The PDK used here is ASAP7 with modified .lib files: the timing, capacitance and power values were changed, while the .lef, .gds and wire RC files are unchanged. All results below are for the modified .lib, and differ from what the original PDK gives.

## config.mk

```make
export PLATFORM = asap7
export DESIGN_NAME = jtag_dr_reg
export DESIGN_NICKNAME = d
export VERILOG_FILES = /design/src/rtl/jtag_dr_reg.sv
export SDC_FILE = /design/constraint.sdc
export NUM_CORES = 1
export LEC_CHECK = 0
export BC_NLDM_LIB_FILES = /design/modified/asap7sc7p5t_AO_RVT_FF_nldm_211120.lib /design/modified/asap7sc7p5t_INVBUF_RVT_FF_nldm_220122.lib /design/modified/asap7sc7p5t_OA_RVT_FF_nldm_211120.lib /design/modified/asap7sc7p5t_SIMPLE_RVT_FF_nldm_211120.lib /design/modified/asap7sc7p5t_SEQ_RVT_FF_nldm_220123.lib
export BUFFER_PORTS_ARGS = -buffer_cell BUFx2_ASAP7_75t_R
export CAP_MARGIN = 40
export CORE_MARGIN = 1.2
export CORE_UTILIZATION = 54
export CORNER = BC
export DETAILED_ROUTE_END_ITERATION = 12
export PLACE_DENSITY = 0.78
export SYNTH_ARGS = -nofsm -noshare
export SYNTH_HDL_FRONTEND = slang
export SYNTH_SLANG_ARGS = --single-unit
```

## constraint.sdc

```tcl
# times in ps, capacitances in fF
create_clock -name TCK -period 160 [get_ports TCK]
set_input_delay 40 -clock TCK [delete_from_list [all_inputs] [get_ports TCK]]
set_output_delay 40 -clock TCK [all_outputs]
set_load 3 [all_outputs]
```

## src/rtl/jtag_dr_reg.sv

```systemverilog
// -----------------------------------------------------------------------------
// jtag_dr_reg
//
// Parametrised JTAG test data register: one instance per DR (IDCODE, user DRs)
// behind the TAP controller. Captures either a constant or a live parallel word
// in Capture-DR and shifts LSB-first in Shift-DR. It can optionally commit the
// shifted-in word to a shadow register in Update-DR. A commit only happens for a
// frame of exactly WIDTH bits. Short or long frames produce an error pulse.
//
// Parameters
//   WIDTH         register length in bits (2..64)
//   CAPTURE_MODE  0: capture CAPTURE_VAL, 1: capture the capture_data input
//   CAPTURE_VAL   constant captured in mode 0; also the shift register reset value
//   UPDATE_EN     1: shadow update register present; 0: update outputs tied low
//
// Ports
//   TCK           JTAG clock, all state changes on posedge
//   TRST          synchronous active-low reset (clears the shadow register too)
//   tlr_reset     Test-Logic-Reset soft reset (shadow register kept)
//   dr_select     this DR is selected by the current instruction
//   CaptureDR     TAP Capture-DR state
//   ShiftDR       TAP Shift-DR state
//   UpdateDR      TAP Update-DR state
//   TDI           serial input
//   TDO           serial output, shift_reg[0] (combinational)
//   capture_data  parallel capture word (mode 1)
//   update_data   shadow register
//   update_valid  one-cycle pulse, update_data loaded on the previous edge
//   update_err    one-cycle pulse, Update-DR reached with a bad frame length
//   shift_count   bits shifted since last capture, saturating at WIDTH
//   overflow      sticky, more than WIDTH bits shifted since last capture
// -----------------------------------------------------------------------------
module jtag_dr_reg #(
    parameter int          WIDTH        = 32,
    parameter bit          CAPTURE_MODE = 1'b0,
    parameter logic [63:0] CAPTURE_VAL  = 64'h0000_0000_1000_1003,
    parameter bit          UPDATE_EN    = 1'b1
) (
    input  logic                       TCK,
    input  logic                       TRST,
    input  logic                       tlr_reset,
    input  logic                       dr_select,
    input  logic                       CaptureDR,
    input  logic                       ShiftDR,
    input  logic                       UpdateDR,
    input  logic                       TDI,
    output logic                       TDO,
    input  logic [WIDTH-1:0]           capture_data,
    output logic [WIDTH-1:0]           update_data,
    output logic                       update_valid,
    output logic                       update_err,
    output logic [$clog2(WIDTH+1)-1:0] shift_count,
    output logic                       overflow
);

    localparam int              CW      = $clog2(WIDTH+1);
    localparam logic [CW-1:0]   FULL    = CW'(WIDTH);
    localparam logic [CW-1:0]   ONE     = CW'(1);
    localparam logic [WIDTH-1:0] RST_VAL = CAPTURE_VAL[WIDTH-1:0];

    logic [WIDTH-1:0] shift_reg;
    logic [WIDTH-1:0] cap_word;
    logic             do_cap;
    logic             do_shift;

    // TAP-state decode. Only one state should be active at a time, but if
    // several are, capture wins over shift, which wins over update.
    always_comb begin
        do_cap   = dr_select & CaptureDR;
        do_shift = dr_select & ~CaptureDR & ShiftDR;
        cap_word = CAPTURE_MODE ? capture_data : RST_VAL;
    end

    // Shift path: shift register, frame length tracking and overflow.
    always_ff @(posedge TCK) begin
        if (!TRST || tlr_reset) begin
            shift_reg   <= RST_VAL;
            shift_count <= '0;
            overflow    <= 1'b0;
        end else if (do_cap) begin
            shift_reg   <= cap_word;
            shift_count <= '0;
            overflow    <= 1'b0;
        end else if (do_shift) begin
            shift_reg <= {TDI, shift_reg[WIDTH-1:1]};
            // The count saturates at WIDTH. Any further bit marks the frame as long.
            if (shift_count != FULL)
                shift_count <= shift_count + ONE;
            else
                overflow <= 1'b1;
        end
    end

    assign TDO = shift_reg[0];

    generate
        if (UPDATE_EN) begin : g_upd
            logic [WIDTH-1:0] shadow;
            logic             vld;
            logic             err;
            logic             do_upd;
            logic             frame_ok;

            always_comb begin
                do_upd   = dr_select & ~CaptureDR & ~ShiftDR & UpdateDR;
                frame_ok = (shift_count == FULL) && !overflow;
            end

            // The shadow register is only cleared by TRST. A TAP soft reset
            // keeps the last committed word so the function it drives stays stable.
            always_ff @(posedge TCK) begin
                if (!TRST) begin
                    shadow <= '0;
                    vld    <= 1'b0;
                    err    <= 1'b0;
                end else if (tlr_reset) begin
                    vld <= 1'b0;
                    err <= 1'b0;
                end else begin
                    vld <= do_upd & frame_ok;
                    err <= do_upd & ~frame_ok;
                    if (do_upd && frame_ok)
                        shadow <= shift_reg;
                end
            end

            assign update_data  = shadow;
            assign update_valid = vld;
            assign update_err   = err;
        end else begin : g_noupd
            assign update_data  = '0;
            assign update_valid = 1'b0;
            assign update_err   = 1'b0;
        end
    endgenerate

endmodule

```

## asap7_excerpts/config.mk

```make
# Some lines of asap7/config.mk
# The design's config.mk overrides what is set with ?=.
export DONT_USE_CELLS          = *x1p*_ASAP7* *xp*_ASAP7*
export DONT_USE_CELLS          += SDF* ICG*
export MIN_ROUTING_LAYER       ?= M2
export MIN_CLK_ROUTING_LAYER   ?= M4
export MAX_ROUTING_LAYER       ?= M7
```

## asap7_excerpts/tech.lef

```lef
# Some lines of asap7/lef/asap7_tech_1x_201209.lef
LAYER M1
  TYPE ROUTING ;
  DIRECTION VERTICAL ;
  PITCH 0.036 ;
  WIDTH 0.018 ;
END M1
LAYER M2
  TYPE ROUTING ;
  DIRECTION HORIZONTAL ;
  WIDTH 0.018 ;
  PITCH 0.045 0.036 ;
END M2
LAYER M3
  TYPE ROUTING ;
  DIRECTION VERTICAL ;
  PITCH 0.036 ;
  WIDTH 0.018 ;
END M3
LAYER M4
  TYPE ROUTING ;
  DIRECTION HORIZONTAL ;
  PITCH 0.048 ;
  WIDTH 0.024 ;
END M4
LAYER M5
  TYPE ROUTING ;
  DIRECTION VERTICAL ;
  PITCH 0.048 ;
  WIDTH 0.024 ;
END M5
LAYER M6
  TYPE ROUTING ;
  DIRECTION HORIZONTAL ;
  PITCH 0.064 ;
  WIDTH 0.032 ;
END M6
LAYER M7
  TYPE ROUTING ;
  DIRECTION VERTICAL ;
  PITCH 0.064 ;
  WIDTH 0.032 ;
  TYPE ROUTING ;
  DIRECTION VERTICAL ;
END M7
# Some lines of asap7/lef/asap7sc7p5t_28_R_1x_220121a.lef
SITE asap7sc7p5t
  CLASS CORE ;
  SIZE 0.054 BY 0.270 ;
END asap7sc7p5t
```

## asap7_excerpts/setRC.tcl

```tcl
# Some lines of asap7/setRC.tcl
# kohm/um and fF/um, for estimates until the routed wires are extracted.
set_layer_rc -layer M2 -resistance 4.62311E-02 -capacitance 1.84542E-01
set_layer_rc -layer M3 -resistance 3.63251E-02 -capacitance 1.53955E-01
set_layer_rc -layer M4 -resistance 2.03083E-02 -capacitance 1.89434E-01
set_layer_rc -layer M5 -resistance 1.93005E-02 -capacitance 1.71593E-01
set_layer_rc -layer M6 -resistance 1.18619E-02 -capacitance 1.76146E-01
set_layer_rc -layer M7 -resistance 1.25311E-02 -capacitance 1.47030E-01
set_wire_rc -signal -resistance 3.23151E-02 -capacitance 1.73323E-01
set_wire_rc -clock -resistance 5.13971E-02 -capacitance 1.44549E-01
```

## asap7_excerpts/modified/cells.lib

```liberty
/* modified .lib: these are not the original PDK's values */
/* Excerpt of the modified library that the flow read. It holds, for a selection of cell families,
   the type with the most instances after synthesis (run 1). It also covers part of the worst setup
   path after layout (run 1). Delay tables are given for some arcs of that path, cut to the rows and
   columns near its slews and loads. Of an arc's conditions, only those that set its delay on the
   path are kept. Further tables are examples, with their first few index points only. Units and
   nominal conditions, the same in each file, are given once. Everything else is left out. */
/* /design/modified/asap7sc7p5t_AO_RVT_FF_nldm_211120.lib (modified) */
library (asap7sc7p5t_AO_RVT_FF_nldm_211120) {
  delay_model : table_lookup;
  capacitive_load_unit (1,ff);
  leakage_power_unit : "1pW";
  time_unit : "1ps";
  voltage_unit : "1V";
  input_threshold_pct_fall : 50;
  input_threshold_pct_rise : 50;
  nom_voltage : 0.77;
  output_threshold_pct_fall : 50;
  output_threshold_pct_rise : 50;
  slew_lower_threshold_pct_fall : 10;
  slew_lower_threshold_pct_rise : 10;
  slew_upper_threshold_pct_fall : 90;
  slew_upper_threshold_pct_rise : 90;
  lu_table_template (delay_template_7x7_x1) {
    variable_1 : input_net_transition;
    variable_2 : total_output_net_capacitance;
  }
  cell (AO21x1_ASAP7_75t_R) {
    area : 0.08748;
    leakage_power () {
      value : 78.7345;
    }
    pin (Y) {
      direction : output;
      function : "(A1 * A2) + (B)";
      timing () {
        related_pin : "A1";
        timing_sense : positive_unate;
        timing_type : combinational;
        cell_rise (delay_template_7x7_x1) {
          index_1 ("5, 10");
          index_2 ("0.72, 1.44, 2.88");
          values ( \
            "6.64497, 7.87082, 10.0665", \
            "7.11812, 8.34597, 10.5387" \
          );
        }
      }
    }
    pin (A1) {
      direction : input;
      capacitance : 0.626208;
    }
    pin (A2) {
      direction : input;
      capacitance : 0.640515;
    }
    pin (B) {
      direction : input;
      capacitance : 0.640808;
    }
  }
}
/* /design/modified/asap7sc7p5t_INVBUF_RVT_FF_nldm_220122.lib (modified) */
library (asap7sc7p5t_INVBUF_RVT_FF_nldm_211120) {
  lu_table_template (delay_template_7x7_x1) {
    variable_1 : input_net_transition;
    variable_2 : total_output_net_capacitance;
  }
  cell (BUFx2_ASAP7_75t_R) {
    area : 0.0729;
    leakage_power () {
      value : 52.1872;
    }
    pin (Y) {
      direction : output;
      function : "A";
      timing () {
        related_pin : "A";
        timing_sense : positive_unate;
        timing_type : combinational;
        cell_rise (delay_template_7x7_x1) {
          index_1 ("5, 10, 20");
          index_2 ("1.44, 2.88");
          values ( \
            "6.92982, 8.17873", \
            "7.7625, 9.00823", \
            "9.23816, 10.4761" \
          );
        }
      }
    }
    pin (A) {
      direction : input;
      capacitance : 0.438552;
    }
  }
  cell (INVx1_ASAP7_75t_R) {
    area : 0.04374;
    leakage_power () {
      value : 24.4622;
    }
    pin (Y) {
      direction : output;
      function : "!A";
      timing () {
        related_pin : "A";
        timing_sense : negative_unate;
        timing_type : combinational;
        cell_rise (delay_template_7x7_x1) {
          index_1 ("5, 10");
          index_2 ("0.72, 1.44");
          values ( \
            "3.75808, 5.18704", \
            "4.82754, 6.40386" \
          );
        }
      }
    }
    pin (A) {
      direction : input;
      capacitance : 0.629019;
    }
  }
}
/* /design/modified/asap7sc7p5t_OA_RVT_FF_nldm_211120.lib (modified) */
library (asap7sc7p5t_OA_RVT_FF_nldm_211120) {
  lu_table_template (delay_template_7x7_x1) {
    variable_1 : input_net_transition;
    variable_2 : total_output_net_capacitance;
  }
  power_lut_template (power_template_7x7_x1) {
    variable_1 : input_transition_time;
    variable_2 : total_output_net_capacitance;
  }
  cell (OA211x2_ASAP7_75t_R) {
    area : 0.11664;
    leakage_power () {
      value : 65.922;
    }
    pin (Y) {
      direction : output;
      function : "(A1 * B * C) + (A2 * B * C)";
      timing () {
        related_pin : "B";
        timing_sense : positive_unate;
        timing_type : combinational;
        when : "(A1 * A2 * C)";
        cell_fall (delay_template_7x7_x1) {
          index_1 ("5, 10");
          index_2 ("1.44, 2.88");
          values ( \
            "16.3654, 18.2079", \
            "17.3789, 19.2193" \
          );
        }
      }
      internal_power () {
        related_pin : "C";
        when : "(!A1 * A2 * B)";
        rise_power (power_template_7x7_x1) {
          index_1 ("5, 10, 20");
          index_2 ("1.44, 2.88");
          values ( \
            "0.22494, 0.23082", \
            "0.222854, 0.228535", \
            "0.220265, 0.225065" \
          );
        }
      }
    }
    pin (A1) {
      direction : input;
      capacitance : 0.481638;
    }
    pin (A2) {
      direction : input;
      capacitance : 0.507673;
    }
    pin (B) {
      direction : input;
      capacitance : 0.388945;
    }
    pin (C) {
      direction : input;
      capacitance : 0.398062;
    }
  }
}
/* /design/modified/asap7sc7p5t_SIMPLE_RVT_FF_nldm_211120.lib (modified) */
library (asap7sc7p5t_SIMPLE_RVT_FF_nldm_250407) {
  lu_table_template (delay_template_7x7) {
    variable_1 : input_net_transition;
    variable_2 : total_output_net_capacitance;
  }
  power_lut_template (power_template_7x7) {
    variable_1 : input_transition_time;
    variable_2 : total_output_net_capacitance;
  }
  cell (AND3x1_ASAP7_75t_R) {
    area : 0.08748;
    cell_leakage_power : 52.8755;
    leakage_power () {
      value : 52.8755;
    }
    pin (Y) {
      direction : output;
      function : "(A * B * C)";
    }
    pin (A) {
      direction : input;
      capacitance : 0.679455;
    }
    pin (B) {
      direction : input;
      capacitance : 0.636945;
    }
    pin (C) {
      direction : input;
      capacitance : 0.671234;
    }
  }
  cell (AND4x1_ASAP7_75t_R) {
    area : 0.10206;
    pin (Y) {
      direction : output;
      function : "(A * B * C * D)";
      timing () {
        related_pin : "C";
        timing_sense : positive_unate;
        timing_type : combinational;
        cell_rise (delay_template_7x7) {
          index_1 ("10, 20");
          index_2 ("1.44, 2.88");
          values ( \
            "20.6404, 24.6522", \
            "21.8267, 25.8355" \
          );
        }
      }
    }
    pin (A) {
      direction : input;
      capacitance : 0.683894;
    }
    pin (B) {
      direction : input;
      capacitance : 0.638413;
    }
    pin (C) {
      direction : input;
      capacitance : 0.636595;
    }
    pin (D) {
      direction : input;
      capacitance : 0.655258;
    }
  }
  cell (NAND2x1_ASAP7_75t_R) {
    area : 0.08748;
    cell_leakage_power : 46.7346;
    leakage_power () {
      value : 46.7346;
    }
    pin (Y) {
      direction : output;
      function : "(!A) + (!B)";
    }
    pin (A) {
      direction : input;
      capacitance : 0.820025;
    }
    pin (B) {
      direction : input;
      capacitance : 0.821218;
    }
  }
  cell (NAND3x1_ASAP7_75t_R) {
    area : 0.16038;
    pin (Y) {
      direction : output;
      function : "(!A) + (!B) + (!C)";
      timing () {
        related_pin : "C";
        timing_sense : negative_unate;
        timing_type : combinational;
        cell_fall (delay_template_7x7) {
          index_1 ("5, 10, 20");
          index_2 ("11.52, 23.04");
          values ( \
            "16.8751, 30.4411", \
            "17.424, 30.9917", \
            "18.3183, 31.8932" \
          );
        }
      }
    }
    pin (A) {
      direction : input;
      capacitance : 1.07972;
    }
    pin (B) {
      direction : input;
      capacitance : 1.05029;
    }
    pin (C) {
      direction : input;
      capacitance : 1.01339;
    }
  }
  cell (OR5x1_ASAP7_75t_R) {
    area : 0.11664;
    cell_leakage_power : 54.4516;
    leakage_power () {
      value : 54.4516;
    }
    pin (Y) {
      direction : output;
      function : "(A) + (B) + (C) + (D) + (E)";
      timing () {
        related_pin : "D";
        timing_sense : positive_unate;
        timing_type : combinational;
        cell_fall (delay_template_7x7) {
          index_1 ("40, 80");
          index_2 ("0.72, 1.44");
          values ( \
            "21.1074, 22.9665", \
            "23.3209, 25.2376" \
          );
        }
      }
      internal_power () {
        related_pin : "E";
        rise_power (power_template_7x7) {
          index_1 ("5, 10, 20");
          index_2 ("0.72, 1.44, 2.88");
          values ( \
            "0.257323, 0.264533, 0.272424", \
            "0.258104, 0.26489, 0.273047", \
            "0.255302, 0.26032, 0.267643" \
          );
        }
      }
    }
    pin (A) {
      direction : input;
      capacitance : 0.521953;
    }
    pin (B) {
      direction : input;
      capacitance : 0.48068;
    }
    pin (C) {
      direction : input;
      capacitance : 0.478836;
    }
    pin (D) {
      direction : input;
      capacitance : 0.47921;
    }
    pin (E) {
      direction : input;
      capacitance : 0.516717;
    }
  }
  cell (XNOR2x2_ASAP7_75t_R) {
    area : 0.16038;
    cell_leakage_power : 169.802;
    leakage_power () {
      value : 169.802;
    }
    pin (Y) {
      direction : output;
      function : "(A * B) + (!A * !B)";
      timing () {
        related_pin : "A";
        timing_sense : non_unate;
        timing_type : combinational;
        cell_rise (delay_template_7x7) {
          index_1 ("5, 10");
          index_2 ("1.44, 2.88, 5.76");
          values ( \
            "10.9897, 12.1914, 14.349", \
            "11.6021, 12.8067, 14.962" \
          );
        }
      }
    }
    pin (A) {
      direction : input;
      capacitance : 0.790035;
    }
    pin (B) {
      direction : input;
      capacitance : 0.740468;
    }
  }
}
/* /design/modified/asap7sc7p5t_SEQ_RVT_FF_nldm_220123.lib (modified) */
library (asap7sc7p5t_SEQ_RVT_FF_nldm_220123) {
  lu_table_template (delay_template_7x7) {
    variable_1 : input_net_transition;
    variable_2 : total_output_net_capacitance;
  }
  power_lut_template (passive_power_template_7x1) {
    variable_1 : input_transition_time;
  }
  cell (DFFHQNx1_ASAP7_75t_R) {
    area : 0.2916;
    leakage_power () {
      value : 81.3769;
    }
    pin (QN) {
      direction : output;
      function : "IQN";
      timing () {
        related_pin : "CLK";
        timing_sense : non_unate;
        timing_type : rising_edge;
        cell_rise (delay_template_7x7) {
          index_1 ("5, 10, 20");
          index_2 ("2.88, 5.76");
          values ( \
            "21.6918, 26.3412", \
            "22.4768, 27.1367", \
            "23.8021, 28.4523" \
          );
        }
      }
    }
    pin (CLK) {
      direction : input;
      capacitance : 0.370627;
      internal_power () {
        when : "(!D * !QN)";
        fall_power (passive_power_template_7x1) {
          index_1 ("5, 10, 20");
          values ( \
            "0.832129, 0.825412, 0.819434" \
          );
        }
      }
    }
    pin (D) {
      direction : input;
      capacitance : 0.441158;
    }
    ff (IQN,IQNN) {
      clocked_on : "CLK";
      next_state : "!D";
    }
  }
}
```

(results with the modified .lib)
# The excerpt's cells in the synthesized netlist (run 1)
# synth_cell_usage
cell_type	n	total_area_um2
INVx1	77	3.368
DFFHQNx1	73	21.287
OA211x2	62	7.232
NAND2x1	37	3.237
OR5x1	34	3.966
BUFx2	27	1.968
AO21x1	8	0.700
AND3x1	4	0.350
XNOR2x2	2	0.321
AND4x1	2	0.204
NAND3x1	1	0.160
other types (13)	19	2.100
all cells	346	44.892

# Worst setup path after layout (run 1), arc by arc
# Extracted parasitics: loads include the wires, and delays are computed at the effective capacitance, not at the whole load.
# layout_path_start
path_type	register -> register
launch_clock_arrival_ps	21.1
# layout_arcs
cell_type	pins	edge_in_out	wire_delay_in_ps	in_slew_ps	load_fF	cell_delay_ps	out_arrival_ps
DFFHQNx1	CLK to QN	rise to rise	0.0	10.8	4.13	24.4	45.5
AND4x1	C to Y	rise to rise	0.4	17.4	2.05	23.1	69.0
NAND3x1	C to Y	rise to fall	0.3	15.5	21.41	22.4	91.6
OR5x1	D to Y	fall to fall	13.1	76.6	0.77	23.2	128.0
OA211x2	B to Y	fall to fall	0.1	7.1	0.57	15.7	143.8
# layout_capture
arrival_ps	143.8
required_ps	178.2
path_slack_ps	34.3

(results with the modified .lib)
==> results of run 1 <==
## cell families after synthesis
kind of cell | after synthesis
AOI/OAI and AO/OA | 72
xor gates and xnor gates | 2
buffers and inverters | 108
DFF | 73
and+or+nand+nor | 91
## metrics by stage
stage               instance area [sq um]  util (%)
floorplan                            44.9         -
global placement                     48.9      60.5
detailed placement                   48.9      60.5
CTS                                  50.5      62.5
global route                         50.5      62.5
finish                               50.5      62.5
## power by group
part           switching (uW)  internal (uW)  total, uW
registers                3.53            795        799
logic                    34.5           17.3       51.8
clock network             181            204        384
## layout make-up
class                   instances  area share, %
inverters                      78           6.78
clock buffers                  13           3.03
clock inverters                 1          0.115
repair buffers                 59           8.92
flip-flops and latches         73           42.1
well taps                      66           3.81
multi-input cells             165           35.2
## worst max-delay path, stage by stage (launching register included)
cell,delay (ps)
DFFHQNx1,24
AND4x1,23
NAND3x1,22
OR5x1,23
OA211x2,16
## metal layers
metal  share of wire, %  track usage (%)  wire length (um)
M7                    0                0                 0
M5                  3.8             3.16                29
M6                    0                0                 0
M2                   40             16.7               309
M3                   47             13.8               362
M4                  8.8             2.20                68
## layout by cell type, fill, tap and decap left out, types with 2 or more instances in the layout
| master | count |
|---|---|
| AND4x1 | 2 |
| OA211x2 | 62 |
| AO21x1 | 8 |
| NAND2x1 | 37 |
| XNOR2x2 | 2 |
| INVx2 | 2 |
| INVx1 | 77 |
| OR4x1 | 2 |
| BUFx3 | 9 |
| AND3x1 | 4 |
| OR3x1 | 2 |
| DFFHQNx1 | 73 |
| AND2x2 | 3 |
| OR5x1 | 34 |
| BUFx12 | 3 |
| BUFx2 | 58 |
## worst max-delay path by stage
stage	from	to
after floorplan	ShiftDR	update_data[22]$_SDFFE_PN0P_
after global placement	ShiftDR	update_data[22]$_SDFFE_PN0P_
after detailed placement	ShiftDR	update_data[18]$_SDFFE_PN0P_
after CTS	shift_count[3]$_SDFFE_PP0P_	update_data[22]$_SDFFE_PN0P_
after global routing	shift_count[3]$_SDFFE_PP0P_	update_data[18]$_SDFFE_PN0P_
final	shift_count[3]$_SDFFE_PP0P_	update_data[4]$_SDFFE_PN0P_
==> flow_summary_export.csv, run 1 <==
group,metric,value,unit
synth,synth_top_area_share,47.4,%
synth,syn-num-nets,386,
timing,setup_viol,0,
setup_path,arrival,144,ps
clock_tree,cts_hold_buf,0,
place,io_buffers,49,
timing,maxSlewHeadroom,69.5,%
setup_path,critPathMaxFanout,33,
place,dp_slack,27.0,ps
worst_hold_path,worst_hold_path.endpoint,"update_err$_SDFF_PP0_",
timing,tns,0,ps
clock_tree,clk_pin_slew_worst_paths,12,ps
clock_tree,clk_latency,22,ps
timing,slew_viol_final,0,
die,fp.coreArea,80.8,sq um
grt,first_global_vias,2795,
route,first_pass_iters,4,
synth,synth_ff_type,"DFFHQNx1",
grt,grt_pass1_wl,1.29,mm
finish,final_cells,455,
worst_hold_path,min_from,"overflow$_SDFFE_PP0P_",
synth,synthCells,346,
power_and_ir_drop,total_leakage_power,0.0206,uW
setup_path,path_class,"reg2reg",
finish,area_delta_synth_final,12.5,%
setup_path,cp-end-kind,"register",
worst_hold_path,holdPathStages,1,
grt,grt_max_degree,36,
synth,yosysTopAreaCell,"DFFHQNx1",
route,wirelength,770,um
route,routed_via_density,6.82,
synth,synth-xor-area-share,0.715,%
finish,num-nets-final,426,
setup_path,cp-start-kind,"register",
worst_hold_path,min_path_type,"reg2reg",
timing,finalCriticalPeriod,126,ps
synth,synth-simple-area-share,20.6,%
finish,drive_gt1_share,37.8,%
route,drc,0,
clock_tree,cts_root_buf,"BUFx2",
timing,fmax,7960,MHz
place,dpl.hpwl,502,um
synth,avgSynthCellArea,0.130,sq um
setup_path,required,178,ps
setup_path,timing.rr.end,"update_data[4]$_SDFFE_PN0P_",
synth,synthArstFlopShare,0,%
route,drtAntennaViolNets,0,
synth,synth_common_cells,"77 x INVx1, 73 x DFFHQNx1, 62 x OA211x2, 37 x NAND2x1, 34 x OR5x1",
die,die_x,11.5,um
synth,yosysWarnings,1,
clock_tree,htreeDepth,3,
clock_tree,cts_resized,0,
die,dieArea,133,sq um
power_and_ir_drop,power.density,24500,nW/um^2
finish,diodes,0,
finish,multi_input_area,17.8,sq um
clock_tree,post-cts-setup-buffers,0,
die,num_rows,33,
setup_path,reg2reg_depth,4,
synth,synth_area_leaders,"DFFHQNx1 47%, OA211x2 16%, OR5x1 8.8%, INVx1 7.5%, NAND2x1 7.2%",
route,vias,3103,
die,initial_utilization,55.5,%
job,drv_cap,0,
synth,seq_area_frac_synth,47.4,%
timing,hold_ws,21.4,ps
route,wl_per_cell,1.69,um
status,outcome,"finished, final reports clean",
clock_tree,tritoncts,"built",
place,dp_cells,441,
synth,synth_compound_area_share,18.3,%
synth,synthAdderAreaFrac,0,%
finish,seq_area,21.3,sq um
clock_tree,cts_buffer_depth,2,
grt,grt.overflow.total,0,
synth,synth_area,44.9,sq um
timing,rsz0062_at_grt,"false",
synth,synth_comb_area_leader,"simple AND/OR/NAND/NOR gates",
power_and_ir_drop,ir_drop,6.51,mV
timing,hold_violations,0,
synth,synth-seq-cells,73,
place,globalplace.congestion,0.524,
route,first_iter_violations,77,
timing,finalCritPeriodShare,78.5,%
setup_path,worstReg2RegStart,"shift_count[3]$_SDFFE_PP0P_",
timing,clock_skew,1.92,ps
finish,num-fill-cells,422,
clock_tree,clock_sinks,73,
synth,yosysMostFrequentCell,"INVx1",
clock_tree,cts_inserted_buffers,9,
power_and_ir_drop,p_total,1230,uW
grt,grtUsageTotal,7.31,%
die,io_pins,82,
synth,ys_types,24,
timing,fin_ws,34.3,ps
die,chipHeight,11.5,um
setup_path,rrSetupSlack,34,ps
timing,tightestPinTransition,97.7,ps
No activity file was read; power rests on OpenSTA's default activity.
==> run 2: changes to the inputs <==
Settings changed: ABC_AREA from default to 1, CORE_UTILIZATION 54 to 50, PLACE_DENSITY 0.78 to 0.75.
Clock period 160 ps to 110 ps, I/O delays scaled along.
(results with the modified .lib)
==> flow_summary_export.csv, run 2 <==
group,metric,value,unit
status,outcome,"finished, final reports clean",
route,drtAntennaViolNets,0,
grt,grtUsageTotal,6.45,%
synth,synth_area_leaders,"DFFHQNx1 43%, AOI21x1 16%, OAI21x1 7.8%, NAND2x1 7.6%, AO21x1 7.1%",
synth,synthAdderAreaFrac,0,%
timing,rsz0062_at_grt,"false",
die,fp.coreArea,96.1,sq um
synth,synth_top_area_share,43.1,%
setup_path,cp_slowest_cell,"DFFHQNx1",
finish,diodes,0,
setup_path,crit_buf_inv,2,
job,drv_cap,0,
setup_path,arrival,65,ps
route,wirelength,738,um
synth,synth-xor-area-share,0.325,%
setup_path,required,83,ps
clock_tree,cts_root_buf,"BUFx2",
timing,finalCritPeriodShare,83.9,%
synth,synthArstFlopShare,0,%
power_and_ir_drop,ir_drop,7.20,mV
route,wl_per_cell,1.44,um
synth,synth_comb_area_leader,"compound AO/OA/AOI/OAI gates",
die,initial_utilization,51.4,%
setup_path,cp-end-kind,"output port",
die,die_x,12.3,um
finish,num-nets-final,477,
finish,drive_gt1_share,26.3,%
route,drc,0,
route,first_iter_violations,61,
synth,synth_ff_type,"DFFHQNx1",
timing,setup_viol,0,
place,globalplace.congestion,0.512,
synth,yosysMostFrequentCell,"DFFHQNx1",
synth,avgSynthCellArea,0.128,sq um
timing,slew_viol_final,0,
clock_tree,post-cts-setup-buffers,0,
setup_path,critPathMaxFanout,3,
timing,hold_violations,0,
timing,fmax,10800,MHz
setup_path,rrSetupSlack,20,ps
die,num_rows,36,
finish,final_cells,513,
power_and_ir_drop,power.density,30800,nW/um^2
synth,synth-seq-cells,73,
place,io_buffers,49,
route,vias,3035,
synth,yosysTopAreaCell,"DFFHQNx1",
finish,postLayoutCoreUtil,57.8,%
power_and_ir_drop,total_leakage_power,0.0211,uW
timing,tns,0,ps
setup_path,path_class,"reg2out",
synth,synth-simple-area-share,11.9,%
synth,seq_area_frac_synth,43.1,%
route,first_pass_iters,6,
setup_path,slowest_delay,23,ps
clock_tree,clock_sinks,73,
finish,num-fill-cells,535,
die,chipHeight,12.3,um
grt,grt_max_degree,33,
clock_tree,tritoncts,"built",
synth,ys_types,18,
clock_tree,cts_inserted_buffers,9,
die,dieArea,152,sq um
timing,tightestPinTransition,51.8,ps
setup_path,cp-start-kind,"register",
die,io_pins,82,
finish,final_common_cell,"DFFHQNx1",
synth,synth_compound_area_share,31.4,%
setup_path,cp_cell_sequence,"INVx1 > BUFx2",
synth,synth_area,49.4,sq um
timing,maxSlewHeadroom,83.8,%
clock_tree,clk_latency,22,ps
synth,synthCells,385,
synth,yosysWarnings,1,
place,dp_cells,498,
finish,final_cell_mix,"73 x DFFHQNx1, 69 x AOI21x1, 59 x BUFx2, 57 x INVx1, 43 x NAND2x1",
grt,grt_pass1_wl,1.31,mm
finish,area_delta_synth_final,12.6,%
clock_tree,cts_hold_buf,0,
timing,clock_skew,2.13,ps
timing,finalCriticalPeriod,92.3,ps
place,dpl.hpwl,533,um
route,routed_via_density,5.92,
clock_tree,cts_buffer_depth,2,
clock_tree,cts_resized,0,
worst_hold_path,min_path_type,"in2reg",
grt,first_global_vias,3054,
synth,synth_common_cells,"73 x DFFHQNx1, 69 x AOI21x1, 57 x INVx1, 43 x NAND2x1, 40 x AO21x1",
clock_tree,htreeDepth,3,
setup_path,critPathTopFamily,"flip-flops",
grt,grt.overflow.total,0,
synth,syn-num-nets,425,
clock_tree,clk_pin_slew_worst_paths,11,ps
## run 2: area by class of cell
cell class              count  area (sq um)  share of cell area [%]
clock inverters             4         0.277                   0.499
well taps                  72          2.10                    3.78
multi-input cells         202          21.5                    38.8
inverters                  87          4.29                    7.71
flip-flops and latches     73          21.3                    38.3
repair buffers             64          5.12                    9.21
clock buffers              11         0.962                    1.73
## run 2: layer usage
| layer | routed length (um) | track usage, % |
|---|---|---|
| M3 | 330 | 11.9 |
| M5 | 27 | 2.44 |
| M2 | 324 | 15.0 |
| M4 | 56 | 2.32 |
| M7 | 0 | 0 |
| M6 | 0 | 0 |
## run 2: report_power, final
part	switching (uW)	total [uW]	internal, uW
Clock	276	454	178
Combinational	64.9	92.8	27.8
Sequential	9.64	1170	1160
## run 2: cell families (layout without fill, tap and decap cells)
group / count (synthesis) / count (layout)
AOI/OAI and AO/OA: 143 / 143
buffers and inverters: 110 / 166
DFF: 73 / 73
and+or+nand+nor: 58 / 58
xor gates and xnor gates: 1 / 1
## run 2: final timing paths
path | from | endpoint | cells past startpoint
min reg2reg | shift_reg[10]$_SDFFE_PP0P_ | shift_reg[9]$_SDFFE_PP0P_ | 1
min | TDI | shift_reg[31]$_SDFFE_PP0P_ | 2
max reg2reg | shift_count[4]$_SDFFE_PP0P_ | update_data[19]$_SDFFE_PN0P_ | 7
max | shift_count[5]$_SDFFE_PP0P_ | shift_count[5] | 2
## run 2: through the flow
| stage | hold slack (ps) | worst slack, ps | area (sq um) | total power [uW] |
|---|---|---|---|---|
| floorplan | 18.3 | 14.5 | 49.4 | 1280 |
| global placement | 18.8 | 8.93 | 54.3 | 1290 |
| detailed placement | 19.2 | 8.18 | 54.3 | 1290 |
| CTS | 15.0 | 17.0 | 55.6 | 1720 |
| global route | 13.6 | 13.2 | 55.6 | 1760 |
| finish | 16.1 | 17.7 | 55.6 | 1710 |
==> run 3: changes to the inputs <==
Clock period 110 ps to 80 ps, I/O delays scaled along.
(results with the modified .lib)
==> flow_summary_export.csv, run 3 (synthesized netlist as in run 2, its figures left out) <==
group,metric,value,unit
timing,clock_skew,1.72,ps
route,routed_via_density,5.83,
timing,rsz0062_at_grt,"true",
clock_tree,cts_root_buf,"BUFx2",
die,initial_utilization,51.4,%
place,dp_slack,-10.3,ps
job,drv_cap,0,
status,outcome,"finished, violations left",
die,num_rows,36,
finish,fin_area,61.0,sq um
route,drtAntennaViolNets,0,
finish,num-nets-final,522,
timing,fmax,12200,MHz
grt,grt_max_degree,23,
setup_path,path_class,"reg2out",
setup_path,rrSetupSlack,-0.5,ps
route,wl_m3,377,um
route,route.m4.wl,63,um
grt,grtUsageTotal,6.89,%
place,io_buffers,49,
setup_path,reg2reg_depth,9,
route,wl_per_cell,1.45,um
timing,slew_viol_final,0,
finish,final_common_cell,"DFFHQNx1",
route,drc,0,
timing,finalCritPeriodShare,102,%
clock_tree,clk_pin_slew_worst_paths,10,ps
clock_tree,htreeDepth,3,
place,globalplace.congestion,0.528,
setup_path,crit_top_cell,"BUFx6f",
setup_path,worstReg2RegStart,"shift_count[3]$_SDFFE_PP0P_",
clock_tree,clk_latency,21,ps
setup_path,timing.rr.end,"update_data[6]$_SDFFE_PN0P_",
power_and_ir_drop,power.density,39200,nW/um^2
route,vias,3241,
finish,final_cells,556,
setup_path,cp_slowest_cell,"DFFHQNx2",
setup_path,required,60,ps
clock_tree,tritoncts,"built",
setup_path,crit_buf_inv,3,
clock_tree,cts_hold_buf,0,
die,die_x,12.3,um
timing,maxSlewHeadroom,91.8,%
place,dp_cells,525,
place,placed_area,57.2,sq um
clock_tree,cts_inserted_buffers,9,
route,first_iter_violations,43,
finish,area_delta_synth_final,23.5,%
timing,setup_viol,13,
worst_hold_path,holdPathStages,2,
setup_path,arrival,62,ps
die,io_pins,82,
place,dpl.hpwl,592,um
clock_tree,clock_sinks,73,
power_and_ir_drop,ir_drop,11.5,mV
finish,final_cell_mix,"72 x DFFHQNx1, 69 x AOI21x1, 53 x BUFx2, 52 x INVx1, 42 x BUFx3",
setup_path,critPathMaxFanout,2,
worst_hold_path,min_from,"TDI",
route,first_pass_iters,4,
timing,finalCriticalPeriod,82.0,ps
setup_path,cp-end-kind,"output port",
setup_path,slowest_delay,24,ps
setup_path,cp-start-kind,"register",
worst_hold_path,worst_hold_path.endpoint,"shift_reg[31]$_SDFFE_PP0P_",
route,m2_length,332,um
worst_hold_path,min_path_type,"in2reg",
timing,fin_ws,-2.00,ps
grt,grt_pass1_wl,1.38,mm
die,dieArea,152,sq um
power_and_ir_drop,total_leakage_power,0.0259,uW
timing,hold_violations,0,
setup_path,cp_cell_sequence,"INVx5 > BUFx6f > BUFx6f",
finish,num-fill-cells,502,
route,wirelength,805,um
die,fp.coreArea,96.1,sq um
status,violations,"negative setup slack",
grt,first_global_vias,3151,
finish,diodes,0,
timing,tightestPinTransition,26.2,ps
finish,drive_gt1_share,34.7,%
die,chipHeight,12.3,um
timing,hold_ws,9.19,ps
clock_tree,cts_buffer_depth,2,
grt,grt.overflow.total,0,
setup_path,critPathTopFamily,"flip-flops",
## run 3: changes by cell type in the layout (fill, tap and decap cells not counted), moves of 2 or more
| cell | previous run | this run |
|---|---|---|
| INVx1 | 57 | 52 |
| BUFx2 | 59 | 53 |
| NAND2x2 | 0 | 2 |
| BUFx4f | 0 | 4 |
| NAND2x1 | 43 | 41 |
| BUFx6f | 4 | 20 |
| BUFx3 | 11 | 42 |
| INVx3 | 1 | 4 |
| BUFx8 | 0 | 3 |
## run 3: report_power, final
part	switching, uW	internal [uW]	total, uW
clock network	340	295	634
registers	13.1	1590	1610
logic	95.7	56.1	152
## run 3: through the flow
step	setup TNS (ps)	util [%]	total power, uW
after floorplan	-323	-	1760
after global placement	-368	59.6	1800
after detailed placement	-447	59.6	1800
after CTS	-31.3	62.7	2400
after global routing	-137	63.5	2440
final	-4.34	63.5	2390
## run 3: timing repair
| action | 4_1_cts | 5_1_grt |
|---|---|---|
| gates resized for setup | 26 | 9 |
| cloned | 2 | 0 |
| endpoints found under the setup margin | 8 | 43 |
| pin swaps | 1 | 1 |
| setup buffers | 11 | 5 |
## run 3: worst max path at each step
| stage | slack (ps) | to | cells after the start | startpoint |
|---|---|---|---|---|
| 6_report | -2 | shift_count[4] | 3 | shift_count[4]$_SDFFE_PP0P_ |
| 5_1_grt | -5 | update_data[4]$_SDFFE_PN0P_ | 9 | shift_count[3]$_SDFFE_PP0P_ |
| 4_1_cts | -2 | shift_count[4] | 3 | shift_count[4]$_SDFFE_PP0P_ |
| 3_5_place_dp | -10 | update_data[6]$_SDFFE_PN0P_ | 9 | UpdateDR |
| 3_3_place_gp | -8 | update_data[4]$_SDFFE_PN0P_ | 9 | UpdateDR |
| 2_1_floorplan | -11 | update_data[22]$_SDFFE_PN0P_ | 8 | shift_count[4]$_SDFFE_PP0P_ |
## run 3: layout make-up
class / instances / area, sq um / area share [%]
clock buffer: 13 / 1.25 / 2.06
multi-input combinational: 202 / 21.7 / 35.6
sequential: 73 / 21.3 / 34.9
timing repair buffer: 109 / 10.2 / 16.7
inverter: 87 / 4.42 / 7.25
tap: 72 / 2.10 / 3.44
## run 3: layer usage
| metal | global-route usage (%) | vias up | part of all wire [%] |
|---|---|---|---|
| M1 | - | 1387 | - |
| M2 | 15.4 | 1690 | 41 |
| M3 | 13.1 | 130 | 47 |
| M4 | 2.45 | 34 | 7.8 |
| M5 | 2.91 | 0 | 3.9 |
| M6 | 0 | 0 | 0 |
| M7 | 0 | - | 0 |
